**config.mk**
```make
export PLATFORM = ihp-sg13g2
export DESIGN_NAME = memory_access
export DESIGN_NICKNAME = d
export VERILOG_FILES = /design/src/rtl/memory_access.sv
export SDC_FILE = /design/constraint.sdc
export NUM_CORES = 1
export LEC_CHECK = 0
export ABC_CLOCK_PERIOD_IN_PS = 1050
export BUFFER_PORTS_ARGS = -buffer_cell sg13g2_buf_2
export CAP_MARGIN = 5
export CORE_ASPECT_RATIO = 0.75
export CORE_MARGIN = 24
export CORE_UTILIZATION = 25
export CTS_BUF_LIST = sg13g2_buf_4 sg13g2_buf_8
export DETAILED_ROUTE_END_ITERATION = 10
export GPL_TIMING_DRIVEN = 0
export SLEW_MARGIN = 25
export SYNTH_ARGS = -nofsm -noshare
export SYNTH_HDL_FRONTEND = slang
export SYNTH_SLANG_ARGS = --single-unit
```
**constraint.sdc**
```tcl
create_clock -name clk -period 1.05 [get_ports clk]
set_input_delay 0.1575 -clock clk [delete_from_list [all_inputs] [get_ports clk]]
set_output_delay 0.1575 -clock clk [all_outputs]
set_load 0.02 [all_outputs]
```
**src/rtl/memory_access.sv**
```systemverilog
// Memory-access pipeline stage: performs loads/stores over a req/ack data port,
// aligns and extends load data, and registers the result toward writeback.
package memory_access_pkg;
  typedef enum logic [1:0] {
    MASK_BYTE = 2'd0,
    MASK_HALF = 2'd1,
    MASK_WORD = 2'd2
  } mem_mask_t;

  typedef struct packed {
    logic [1:0] reg_rd_src;
    logic       memory_read;
    logic       memory_write;
    mem_mask_t  memory_mask;
    logic       memory_sign;
  } instr_t;

  typedef struct packed {
    logic        valid;
    logic [4:0]  address;
    logic [31:0] data;
  } data_t;

  typedef struct packed {
    logic        valid;
    logic        ready;
    logic [31:0] pc;
    logic [31:0] reg_rd1;
    logic [31:0] reg_rd2;
    instr_t      instr;
    data_t       data;
  } stage_status_t;
endpackage

module memory_access
  import memory_access_pkg::*;
#(
  parameter int WIDTH = 32
) (
  input  logic                 clk,
  input  logic                 rst,
  input  stage_status_t        stage_in,
  output stage_status_t        stage_out,
  output logic                 mem_req,
  output logic                 mem_we,
  output logic [WIDTH-1:0]     mem_addr,
  output logic [WIDTH-1:0]     mem_wdata,
  output logic [WIDTH/8-1:0]   mem_wmask,
  input  logic [WIDTH-1:0]     mem_rdata,
  input  logic                 mem_ack,
  output logic                 misaligned
);

  typedef enum logic {
    IDLE = 1'b0,
    BUSY = 1'b1
  } state_t;

  state_t        state, state_next;
  logic          ready;
  stage_status_t out_r;
  stage_status_t pending;

  logic        accept, is_mem, misalign, start;
  logic [31:0] ea;
  logic [31:0] wdata_c;
  logic [3:0]  wmask_c;
  logic [31:0] shifted;
  logic [31:0] load_val;

  assign ea       = stage_in.data.data;
  assign accept   = stage_in.valid && ready;
  assign is_mem   = stage_in.instr.memory_read || stage_in.instr.memory_write;
  assign misalign = is_mem &&
                    (((stage_in.instr.memory_mask == MASK_HALF) && ea[0]) ||
                     ((stage_in.instr.memory_mask == MASK_WORD) && (ea[1:0] != 2'b00)));
  assign start    = accept && is_mem && !misalign;

  always_ff @(posedge clk) begin
    if (rst) state <= IDLE;
    else     state <= state_next;
  end

  always_comb begin
    state_next = state;
    case (state)
      IDLE:    if (start)   state_next = BUSY;
      BUSY:    if (mem_ack) state_next = IDLE;
      default: state_next = IDLE;
    endcase
  end

  always_comb begin
    ready = (state == IDLE);
  end

  always_comb begin
    stage_out       = out_r;
    stage_out.ready = ready;
  end

  // Store lanes are replicated so the byte enables alone select the target bytes.
  always_comb begin
    wdata_c = stage_in.reg_rd2;
    wmask_c = 4'b1111;
    case (stage_in.instr.memory_mask)
      MASK_BYTE: begin
        wdata_c = {4{stage_in.reg_rd2[7:0]}};
        wmask_c = 4'b0001 << ea[1:0];
      end
      MASK_HALF: begin
        wdata_c = {2{stage_in.reg_rd2[15:0]}};
        wmask_c = 4'b0011 << ea[1:0];
      end
      default: begin
        wdata_c = stage_in.reg_rd2;
        wmask_c = 4'b1111;
      end
    endcase
  end

  always_comb begin
    shifted  = mem_rdata >> {pending.data.data[1:0], 3'b000};
    load_val = shifted;
    case (pending.instr.memory_mask)
      MASK_BYTE: load_val = {{24{pending.instr.memory_sign & shifted[7]}}, shifted[7:0]};
      MASK_HALF: load_val = {{16{pending.instr.memory_sign & shifted[15]}}, shifted[15:0]};
      default:   load_val = shifted;
    endcase
  end

  always_ff @(posedge clk) begin
    if (rst) begin
      out_r      <= '0;
      pending    <= '0;
      mem_req    <= 1'b0;
      mem_we     <= 1'b0;
      mem_addr   <= '0;
      mem_wdata  <= '0;
      mem_wmask  <= '0;
      misaligned <= 1'b0;
    end else begin
      out_r.valid <= 1'b0;
      misaligned  <= 1'b0;
      if (state == IDLE) begin
        if (accept) begin
          if (!is_mem) begin
            out_r       <= stage_in;
            out_r.valid <= 1'b1;
          end else if (misalign) begin
            out_r            <= stage_in;
            out_r.valid      <= 1'b1;
            out_r.data.valid <= 1'b0;
            misaligned       <= 1'b1;
          end else begin
            pending   <= stage_in;
            mem_req   <= 1'b1;
            mem_we    <= stage_in.instr.memory_write;
            mem_addr  <= {ea[31:2], 2'b00};
            mem_wdata <= wdata_c;
            mem_wmask <= stage_in.instr.memory_write ? wmask_c : 4'b0000;
          end
        end
      end else if (mem_ack) begin
        mem_req     <= 1'b0;
        mem_we      <= 1'b0;
        mem_wmask   <= '0;
        out_r       <= pending;
        out_r.valid <= 1'b1;
        if (pending.instr.memory_read && !pending.instr.memory_write) begin
          out_r.data.data  <= load_val;
          out_r.data.valid <= 1'b1;
        end else begin
          out_r.data.data  <= pending.data.data;
          out_r.data.valid <= 1'b0;
        end
      end
    end
  end

endmodule

```
# [Yosys cells after proc, flatten, opt, wreduce, memory -nomap -nowiden]
# Cells that the tools add are included.
[word_totals] romBits=0 output_inout_bits=214 n_memories=0 inputBits=178 register_bits=353 ram_bits=0 latchBits=0 word_cells=94
[classes] n_div=0 shift=3 add_sub_neg=0 multipliers=0 n_reduce_logical=20 n_bitwise=6 magnitude_cmp=0 n_mux=29 n_eq_ne=6
[op_table] operator="two-way mux 143 bit" count=5
[op_table] operator="case mux 32 bit (2 select lines)" count=2
[op_table] operator="two-way mux 32 bit" count=1
[op_table] operator="right shift 32 x 5 -> 32 bit" count=1
[op_table] operator="two-way mux 4 bit" count=6
[op_table] operator="two-way mux 1 bit" count=13
[op_table] operator="case mux 4 bit (2 select lines)" count=1
[op_table] operator="AND reduction 4 bit" count=2
[op_table] operator="logical AND 1 bit" count=7
[op_table] operator="nonzero test 2 bit" count=3
[op_table] operator="== test 2 x 1 -> 1 bit (second input constant)" count=2
[op_table] operator="zero test 2 bit" count=2
[op_table] operator="inequality test 2 bit (second input constant)" count=2
[op_table] operator="inverter 1 bit" count=4
[op_table] operator="OR reduction 4 bit" count=1
[op_table] operator="<< shifter 1 x 2 -> 4 bit (first input constant)" count=1
[op_table] operator="<< shifter 2 x 2 -> 4 bit (first input constant)" count=1
[op_table] operator="inequality test 3 x 2 -> 1 bit (second input constant)" count=1
[op_table] operator="AND reduction 3 bit" count=1
[op_table] operator="bitwise AND 1 bit" count=2
[op_table] operator="== test 2 bit (second input constant)" count=1
[op_table] operator="zero test 1 bit" count=2
[op_table] operator="logical OR 1 bit" count=2
[op_table] operator="case mux 1 bit (2 select lines)" count=1

# [Depth between registers and ports, before layout]
# Gate-level depths: netlist of the first run.
[logic_depth] depth_word=8 mapped_depth=9 mapped_depth_nobuf=5

# [Least setup slack after synthesis of the first run]
# No wires, ideal clock.
[synth_timing] path_kind="input -> register" start="input stage_in[0] in the netlist's numbering" end="register pending[39] in the netlist's numbering" setup_ns=0.126 arrival_time_ns=0.974 required_ns=0.924 setup_slack_ns=-0.050 path_buffers=3 stages=8 path_cell_list="or2_1 a221oi_1 and2_1 buf_8 buf_16 buf_8 nand2_1 a21oi_1"
[synth_via] elab_chain_len=6 elab_cells_between_ends=7 classes_between="bitwise (1); reduce/logical (6)"
[synth_lines] item="start: declaration" line_no="42" source="input stage_status_t stage_in,"
[synth_lines] item="nonzero test 2 bit" line_no="76" source="((stage_in.instr.memory_mask == MASK_WORD) && (ea[1:0] != 2'b00)));"
[synth_lines] item="logical AND 1 bit" line_no="76"
[synth_lines] item="logical OR 1 bit *" line_no="75" source="(((stage_in.instr.memory_mask == MASK_HALF) && ea[0]) ||"
[synth_lines] item="logical AND 1 bit *" line_no="74" source="assign misalign = is_mem &&"
[synth_lines] item="inverter 1 bit (no source line) *"
[synth_lines] item="AND reduction 4 bit (no source line) *"
[synth_lines] item="end signal: assignment" line_no="156" source="pending <= stage_in;"
[synth_lines] item="end: declaration" line_no="62" source="stage_status_t pending;"
# Every way passes the cells marked *; elsewhere a longest branch is shown, timed or not.
# A chain may end at the register's enable or synchronous reset.

# [Final worst setup path of the first run]
[layout_timing] start="register state" end="register out_r, in the netlist stage_out[136]"
[layout_via] elab_chain_len=4 elab_cells_between_ends=7 classes_between="eq/ne (2); mux (1); bitwise (1); reduce/logical (3)"
[layout_lines] item="start: declaration" line_no="59" source="state_t state, state_next;"
[layout_lines] item="start signal: assignment" line_no="81" source="else state <= state_next;"
[layout_lines] item="inverter 1 bit (no source line)"
[layout_lines] item="logical AND 1 bit" line_no="72" source="assign accept = stage_in.valid && ready;"
[layout_lines] item="nonzero test 2 bit (no source line)"
[layout_lines] item="AND reduction 3 bit (no source line)"
[layout_lines] item="end signal: assignment" line_no="148" source="out_r <= stage_in;"
[layout_lines] item="end signal: assignment" line_no="151" source="out_r <= stage_in;"
[layout_lines] item="end signal: assignment" line_no="168" source="out_r <= pending;"
[layout_lines] item="end: declaration" line_no="61" source="stage_status_t out_r;"
# Several ways; a longest one is shown, not always the timed one.

==> results of run 1 <==
[critical path, stage by stage (launching register included)]
cell,delay (ps)
dfrbpq_2,200
and2_1,100
buf_8,80
buf_16,70
nor2_2,20
a21o_2,190
buf_8,110
buf_16,100
buf_8,80
buf_16,70
buf_16,80
nand2_2,40
a21oi_2,50
[registers in the layout (all words and copies together), names as in the netlist]
register	flops
mem_req	1
mem_wdata	32
mem_we	1
mem_wmask	4
misaligned	1
pending	132
stage_out	142
state	1
[layout by cell type, fill, tap and decap left out, drive strengths merged]
cell type	count
a22oi	116
nand2b	22
nor2b	15
a21o	1
tielo	2
nand3b	16
a21oi	300
nand3	14
nor2	60
dfrbpq	314
nand2	444
a221oi	2
and2	8
o21ai	73
mux2	61
nor4	2
dlygate4sd3	123
tiehi	314
inv	45
nor3	44
buf	844
or2	2
or3	2
[metrics by stage]
step                TNS (ps)  power, mW  hold WS (ps)  instance area (sq um)
floorplan              -8250       19.3           261                  30700
global placement     -182310       20.8           283                  34200
detailed placement   -327480       21.0           288                  35200
CTS                   -54210       28.9         0.388                  41700
global route          -64950       30.6          2.82                  44700
finish                -44320       29.6          44.7                  44700
[power by group through the flow]
stage          combinational, mW  clock, mW  sequential (mW)
3_3_place_gp                3.33          0             17.4
6_report                    5.56       6.77             17.3
5_1_grt                     5.93       7.30             17.3
2_1_floorplan               1.68          0             17.6
4_1_cts                     4.80       6.80             17.3
3_5_place_dp                3.57          0             17.4
[per-layer routing]
| metal | share of wire | wire length (um) |
|---|---|---|
| Metal2 | 0.56 | 59100 |
| Metal5 | 0.0027 | 281 |
| Metal4 | 0.053 | 5530 |
| Metal3 | 0.38 | 40100 |
[cells by family (layout without fill, tap and decap cells)]
family	Yosys count	after routing	share of synthesized area
flops	314	314	0.545
compound gates	492	492	0.166
buf+inv	229	1012	0.0760
simple gates	629	629	0.173
other cells	2	316	0.000514
mux	61	61	0.0392
[cell type report]
type                    count  area, sq um
fillers                  6852        66700
clock inverters             4         25.4
repair buffers            735        10300
clock buffers              49         1160
inverters                  41          232
multi-input cells        1182        12100
tie cells                 316         2290
plain buffers             183         3220
flip-flops and latches    314        15400
[path summary, 6_finish.rpt]
check / depth (start not counted) / startpoint / endpoint
min reg2reg: 2 / mem_wdata[24] / mem_wdata[24]
min: 3 / stage_in[71] / pending[71]
max: 12 / state / stage_out[136]
max reg2reg: 12 / state / stage_out[136]
[cell usage after synthesis]
cell type | count | area share
nand2_1 | 444 | 0.11
dfrbpq_1 | 314 | 0.54
a21oi_1 | 299 | 0.096
buf_1 | 118 | 0.030
a22oi_1 | 116 | 0.045
o21ai_1 | 73 | 0.023
mux2_1 | 61 | 0.039
nor2_1 | 58 | 0.015
nor3_1 | 43 | 0.014
inv_1 | 39 | 0.0075
buf_2 | 27 | 0.0087
buf_4 | 24 | 0.012
nand2b_1 | 22 | 0.0071
buf_8 | 18 | 0.015
nand3b_1 | 16 | 0.0072
nor2b_1 | 15 | 0.0048
nand3_1 | 14 | 0.0045
and2_1 | 8 | 0.0026
a221oi_1 | 2 | 0.0010
inv_2 | 2 | 0.00051
nor2_2 | 2 | 0.00077
or2_1 | 2 | 0.00064
or3_1 | 2 | 0.00090
a21o_1 | 1 | 0.00045
a21oi_2 | 1 | 0.00051
buf_16 | 1 | 0.0016
nor3_2 | 1 | 0.00058
nor4_1 | 1 | 0.00039
nor4_2 | 1 | 0.00077
tiehi | 1 | 0.00026
tielo | 1 | 0.00026
[timing repair]
| action | CTS | global route |
|---|---|---|
| hold endpoints to repair | 113 | 10 |
| pin swaps | 67 | 90 |
| resized for setup | 461 | 371 |
| setup buffers | 52 | 37 |
| setup endpoints to repair | 314 | 314 |
| hold buffers | 113 | 10 |
==> qor.txt, run 1 <==
Syn Inst Count - 1727
combinational power share - 0.188
Critical Path AT - 1510 ps
max-fanout violation count - 0
count of state elements after synthesis - 314
worst-margin pin slew - 327 ps
Routed Wire Length - 105 mm
Clk pwr share - 0.228
placed cell count - 2565
Sw Share - 0.211
Hold Vio Cnt, Final - 0
pre-CTS setup slack - -1320 ps
CTS tree - built
port buffer count - 386
pin count of the biggest net entering global routing - 9
PnR worst setup slack - -269 ps
antenna cells - 0
GRT Metal4 Usage - 0.00447
total number of yosys warnings - 1
Pwr per Cell Area - 663 nW/um^2
sequential power share - 0.584
initial core utilization - 0.253
Int Power - 23.4 mW
nets - 3000
GRT overflow - 0
Worst Skew - 11.5 ps
CP Capture Type - flop
Overall Global Routing Usage - 0.0876
Clock Root Buffer - buf_8
Syn Std Cell Area - 28200 sq um
DRC - 0
area of the core - 111000 sq um
Clk Latency, worst-skew pair - 320 ps
sequential area share after synthesis - 0.545
Metal2 Track Usage GR - 0.230
layout cell share with drive strength beyond 1 - 0.364
grt Metal3 use - 0.126
Startpoint Class - flop
width of the die - 436 um
synth unique cells - 31
clk sinks - 314
Final Cycle Share - 1.26
Max VDD drop - 47.3 mV
vias in the first global route - 16000
TritonCTS Buffers - 49
CP Data Required Time - 1240 ps
CP max FO - 8
Final Core Density - 0.401
Die Y - 339 um
NetSw - 6.26 mW
Final Max Slew Viols - 0
First DRT Iteration DRCs - 1115
final setup vio count - 298
H-tree levels - 3
worst hold path type - input port to flop
WL/cell - 37.2 um
busiest grt layer - Metal2
synth-to-layout area growth - 58.4%
die area - 148000 sq um
setup slack, reg-to-reg - -270 ps
Slew HR - 0.870
wire length of the first global-routing pass - 141 mm
Max-Cap Viols - 0
Achievable Freq - 758 MHz
clock transition at the registers of the reported paths - 40 ps
Top-Level Pins - 392
routability cong. - 0.512
Syn Area/Cell - 16.3 sq um
Final ANT Viol Nets - 0
crit path kind - flop to flop
failing checks - negative setup slack
first-pass iteration count of the detailed router - 5
vias per inst - 5.72
outcome - finished with violations
min Tclk post-route - 1320 ps
RSZ-0062 raised after global routing - true
clock buffer depth - 3
initial antenna violation count - 1
LEAKAGE - 4530 nW
non-filler cells, final - 2824
via count - 16200
row count - 76
HPWL after DPL - 83.7 mm
number of well taps - 0
Note: power is estimated with default switching activity, not from simulation.
==> inputs of run 2 (changes only) <==
Settings changed: ABC_AREA set to 1, SKIP_CTS_REPAIR_TIMING set to 1.
==> run 2 against run 1 <==
Effect of this change: the run still ends with negative setup slack unresolved; clock skew increased by 7.7 ps; critical path type is now input port to flop; core utilization decreased by 1.5 points; largest power group unchanged; count of clock-buffer cells in the layout increased by 10; first-iteration DRC count decreased by 3.9%; sequential power about the same; critical endpoint is now stage_out[59].
==> qor.txt, run 2 <==
number of well taps - 0
Clock Root Buffer - buf_8
placed cell area - 36600 sq um
worst-margin pin slew - 378 ps
port buffer count - 385
max-fanout violation count - 0
TritonCTS Buffers - 50
most used cell, CP - buf_16
Clk Latency, worst-skew pair - 330 ps
predominant post-synthesis flop cell - dfrbpq_1
clock buffer depth - 3
synth unique cells - 27
vias per inst - 5.40
pre-CTS setup slack - -1790 ps
final instance area - 44500 sq um
Die Y - 345 um
CP max-delay cell - nand3_1
vias in the first global route - 16100
initial antenna violation count - 3
DRC - 0
row count - 77
crit-path cells - buf_16 -> buf_4 -> inv_8 -> nand3_1 -> nand3_1 -> nand2_2 -> nand2_2 -> buf_16 -> buf_16 -> buf_16 -> buf_16 -> buf_16 -> nor2b_1 -> nor2_1 -> nor2_1
first-pass iteration count of the detailed router - 5
width of the die - 444 um
antenna cells - 0
most frequent cells in the layout - 433 x buf_2, 320 x o21ai_1, 314 x tiehi
crit-path leading delay family - buffers and inverters
CP max FO - 8
Top-Level Pins - 392
clock transition at the registers of the reported paths - 40 ps
area of the core - 115000 sq um
via count - 16700
Setup crit start - stage_in[40]
Critical Path AT - 1480 ps
count leader, synth - nand2_1
pin count of the biggest net entering global routing - 9
Overall Global Routing Usage - 0.0853
H-tree levels - 3
Max-Cap Viols - 0
Final Max Slew Viols - 0
CP Capture Type - flop
CP Data Required Time - 1240 ps
Slew HR - 0.849
routability cong. - 0.532
WL/cell - 34.3 um
clk sinks - 314
Pwr per Cell Area - 690 nW/um^2
PnR worst setup slack - -240 ps
largest cells by area after synthesis - dfrbpq_1 52%, o21ai_1 9.9%, nand2_1 8.4%
First DRT Iteration DRCs - 1072
setup TNS - -44870 ps
CP bufs+invs - 8
initial core utilization - 0.255
Hold Vio Cnt, Final - 0
HPWL after DPL - 86.7 mm
wire length of the first global-routing pass - 140 mm
min-delay src - stage_in[41]
CTS tree - built
non-filler cells, final - 3099
outcome - finished with violations
share of the synthesized area in the top cell type - 0.524
layout cell share with drive strength beyond 1 - 0.280
min Tclk post-route - 1290 ps
Final Cycle Share - 1.23
failing checks - negative setup slack
commonest non-fill, non-tap cell in the layout - buf_2
Final Core Density - 0.386
Routed Wire Length - 106 mm
Syn Area/Cell - 14.4 sq um
die area - 153000 sq um
synth-to-layout area growth - 51.6%
sequential area share after synthesis - 0.524
total number of yosys warnings - 1
count of state elements after synthesis - 314
Fill cells - 7286
Worst Skew - 19.2 ps
crit path kind - input port to flop
Achievable Freq - 775 MHz
Syn Std Cell Area - 29300 sq um
placed cell count - 2868
worst hold path type - input port to flop
Final ANT Viol Nets - 0
Syn Inst Count - 2032
LEAKAGE - 4750 nW
final setup vio count - 300
crit-path max cell delay - 160 ps
RSZ-0062 raised after global routing - true
FF-to-FF Start - pending[40]
Startpoint Class - input port
nets - 3267
top post-synthesis cells by count - 339 x nand2_1, 320 x o21ai_1, 314 x dfrbpq_1
GRT overflow - 0
Max VDD drop - 17.4 mV
Largest register FFs - 142
Synth area leader - dfrbpq_1
run 2: cell types whose count changed in the layout (fill, tap and decap cells not counted), moves of 80 or more:
cell	change
a21oi_2	-80
a22oi_1	-114
inv_1	+124
nand2_2	-118
nor2_1	+183
nor2b_1	+85
o21ai_1	+247
run 2: kinds of logic (layout without fill, tap and decap cells):
logic type             count (synthesis)  after routing  synth area share
AOI/OAI and AO/OA                    536            536             0.167
other                                  2            316          0.000495
buffers and inverters                359           1112            0.0916
DFF                                  314            314             0.524
and+or+nand+nor                      821            821             0.217
run 2: stage by stage:
step | hold slack (ps) | power [mW]
after detailed placement | 291 | 21.7
after CTS | -43.3 | 29.2
final | 36.6 | 30.7
after global routing | -9.36 | 31.7
after floorplan | 257 | 19.8
after global placement | 289 | 21.4
run 2: metal layers:
layer	wire length [um]	global-route usage	vias up
Metal1	-	-	8550
Metal2	58200	0.213	7659
Metal3	43400	0.133	490
Metal4	4320	0.00340	23
Metal5	321	0	-
run 2: final timing paths:
path         cells after the start  slack, ps            end
max                             15       -240  stage_out[59]
max reg2reg                     10       -230  stage_out[23]
min reg2reg                      2        300   mem_wdata[0]
min                              3         40   mem_wmask[3]
run 2: final cells by class:
cell class              instances  area, sq um  share of cell area
clock inverters                 3         23.6            0.000530
clock buffers                  59         1390              0.0313
multi-input cells            1357        12000               0.269
flip-flops and latches        314        15400               0.346
plain buffers                 181         3040              0.0684
inverters                     175         1030              0.0230
repair buffers                694         9360               0.210
tie cells                     316         2290              0.0516
run 2: worst reg2reg max path, delay by kind of cell, from the launching register on:
family | cells | stage delay [ps]
DFF | 1 | 240
and+or+nand+nor | 6 | 510
AOI/OAI and AO/OA | 1 | 110
buffers and inverters | 3 | 320
run 2: report_power, final:
part	total [mW]	switching [mW]	internal [mW]
clock network	7.58	3.43	4.15
logic	5.60	2.86	2.73
registers	17.5	0.298	17.2
==> inputs of run 3 (changes only) <==
Settings changed: PLACE_DENSITY set to 0.52.
==> run 3 against run 2 <==
Effect of this change: clock skew down 2.2 ps; first-iteration DRC count shrank 24%; critical endpoint is now stage_out[2]; register-to-register slack about the same; via count down 3.6%; die area stayed put; core utilization down 1.4 points; count of clock-buffer cells in the layout decreased by 9; highest routed layer unchanged; worst setup slack worse by 34 ps; the flow still finishes with violations (negative setup slack); routed wire length is 1.8% lower; power shrank 3.6%.
==> qor.txt, run 3 (same netlist as run 2, synthesis figures left out) <==
die area - 153000 sq um
CP Data Required Time - 1250 ps
R2R depth - 11
most used cell, CP - buf_16
final instance area - 42900 sq um
width of the die - 444 um
TritonCTS Buffers - 49
Pwr per Cell Area - 690 nW/um^2
failing checks - negative setup slack
CP max FO - 8
Final ANT Viol Nets - 0
initial antenna violation count - 4
worst hold path type - input port to flop
row count - 77
via count - 16100
layout cell share with drive strength beyond 1 - 0.259
Critical Path AT - 1530 ps
Max VDD drop - 14.7 mV
Slew HR - 0.841
H-tree levels - 3
min Tclk post-route - 1320 ps
Achievable Freq - 756 MHz
Routed Wire Length - 104 mm
Hold Vio Cnt, Final - 0
antenna cells - 0
WL/cell - 34.2 um
Largest register FFs - 142
RSZ-0062 raised after global routing - true
non-filler cells, final - 3046
First DRT Iteration DRCs - 819
CP max-delay cell - nand3_1
worst-margin pin slew - 398 ps
initial core utilization - 0.255
Worst Skew - 16.9 ps
final setup vio count - 302
vias in the first global route - 16200
crit path kind - input port to flop
routability cong. - 0.523
PnR worst setup slack - -273 ps
port buffer count - 385
pin count of the biggest net entering global routing - 9
Final Max Slew Viols - 0
synth-to-layout area growth - 46.3%
nets - 3223
HPWL after DPL - 86.0 mm
Final Core Density - 0.373
clock buffer depth - 3
Max-Cap Viols - 0
first-pass iteration count of the detailed router - 5
commonest non-fill, non-tap cell in the layout - buf_2
GRT overflow - 0
Overall Global Routing Usage - 0.0852
DRC - 0
placed cell count - 2868
CTS tree - built
outcome - finished with violations
Clock Root Buffer - buf_8
clock transition at the registers of the reported paths - 40 ps
max-fanout violation count - 0
CP Capture Type - flop
crit-path max cell delay - 150 ps
Top-Level Pins - 392
area of the core - 115000 sq um
crit-path cells - buf_16 -> buf_4 -> inv_8 -> nand3_1 -> nand3_1 -> nand2_2 -> nand2_2 -> buf_16 -> buf_16 -> buf_16 -> buf_8 -> buf_16 -> buf_16 -> nor2b_1 -> nor2_1 -> nor2_1
Power Total - 29.6 mW
Startpoint Class - input port
Clk Latency, worst-skew pair - 330 ps
Hold Crit Depth - 3
clk sinks - 314
placed cell area - 36600 sq um
Die Y - 345 um
most frequent cells in the layout - 432 x buf_2, 320 x o21ai_1, 314 x tiehi
Fin Hold WS - 36.3 ps
wire length of the first global-routing pass - 140 mm
number of well taps - 0
LEAKAGE - 4790 nW
Final Cycle Share - 1.26
vias per inst - 5.29
## run 3: cell types whose count changed in the layout (fill, tap and decap cells not counted), sizes merged
cell,before,now
buf,823,787
dlygate4sd3,111,95
inv,178,177
## run 3: per-stage QoR
stage,setup TNS [ps],setup slack (ps)
global route,-71860,-342
finish,-45110,-273
detailed placement,-406280,-1830
CTS,-313540,-1470
floorplan,-1120,-23.2
global placement,-146680,-792
## run 3: routing by layer
metal   wire, um  GRT usage
Metal2     55500      0.203
Metal3     46500      0.142
Metal4      2170   0.000828
Metal5        39   0.000354
## run 3: path summary, 6_finish.rpt
check	start	to	slack (ps)
min reg2reg	pending[54]	pending[54]	300
max reg2reg	state	stage_out[55]	-240
max	stage_in[40]	stage_out[2]	-270
min	stage_in[121]	pending[121]	40
## run 3: report_power, final
group,internal [mW],switching (mW),total [mW]
combinational,2.50,2.75,5.25
clock,3.52,3.30,6.83
sequential,17.2,0.298,17.5
total,23.2,6.35,29.6
## run 3: area by class of cell
class | instances | area, sq um
Fill cell | 7493 | 72200
Sequential cell | 314 | 15400
Multi-Input combinational cell | 1357 | 11700
Timing Repair Buffer | 653 | 8430
Buffer | 179 | 2850
Tie cell | 316 | 2290
Clock buffer | 50 | 1180
Inverter | 175 | 1060
Clock inverter | 2 | 12.7
## run 3: worst max-delay path, delay by kind of cell
kind | cells | cell delay, ps
buffers and inverters | 9 | 740
and+or+nand+nor | 7 | 600
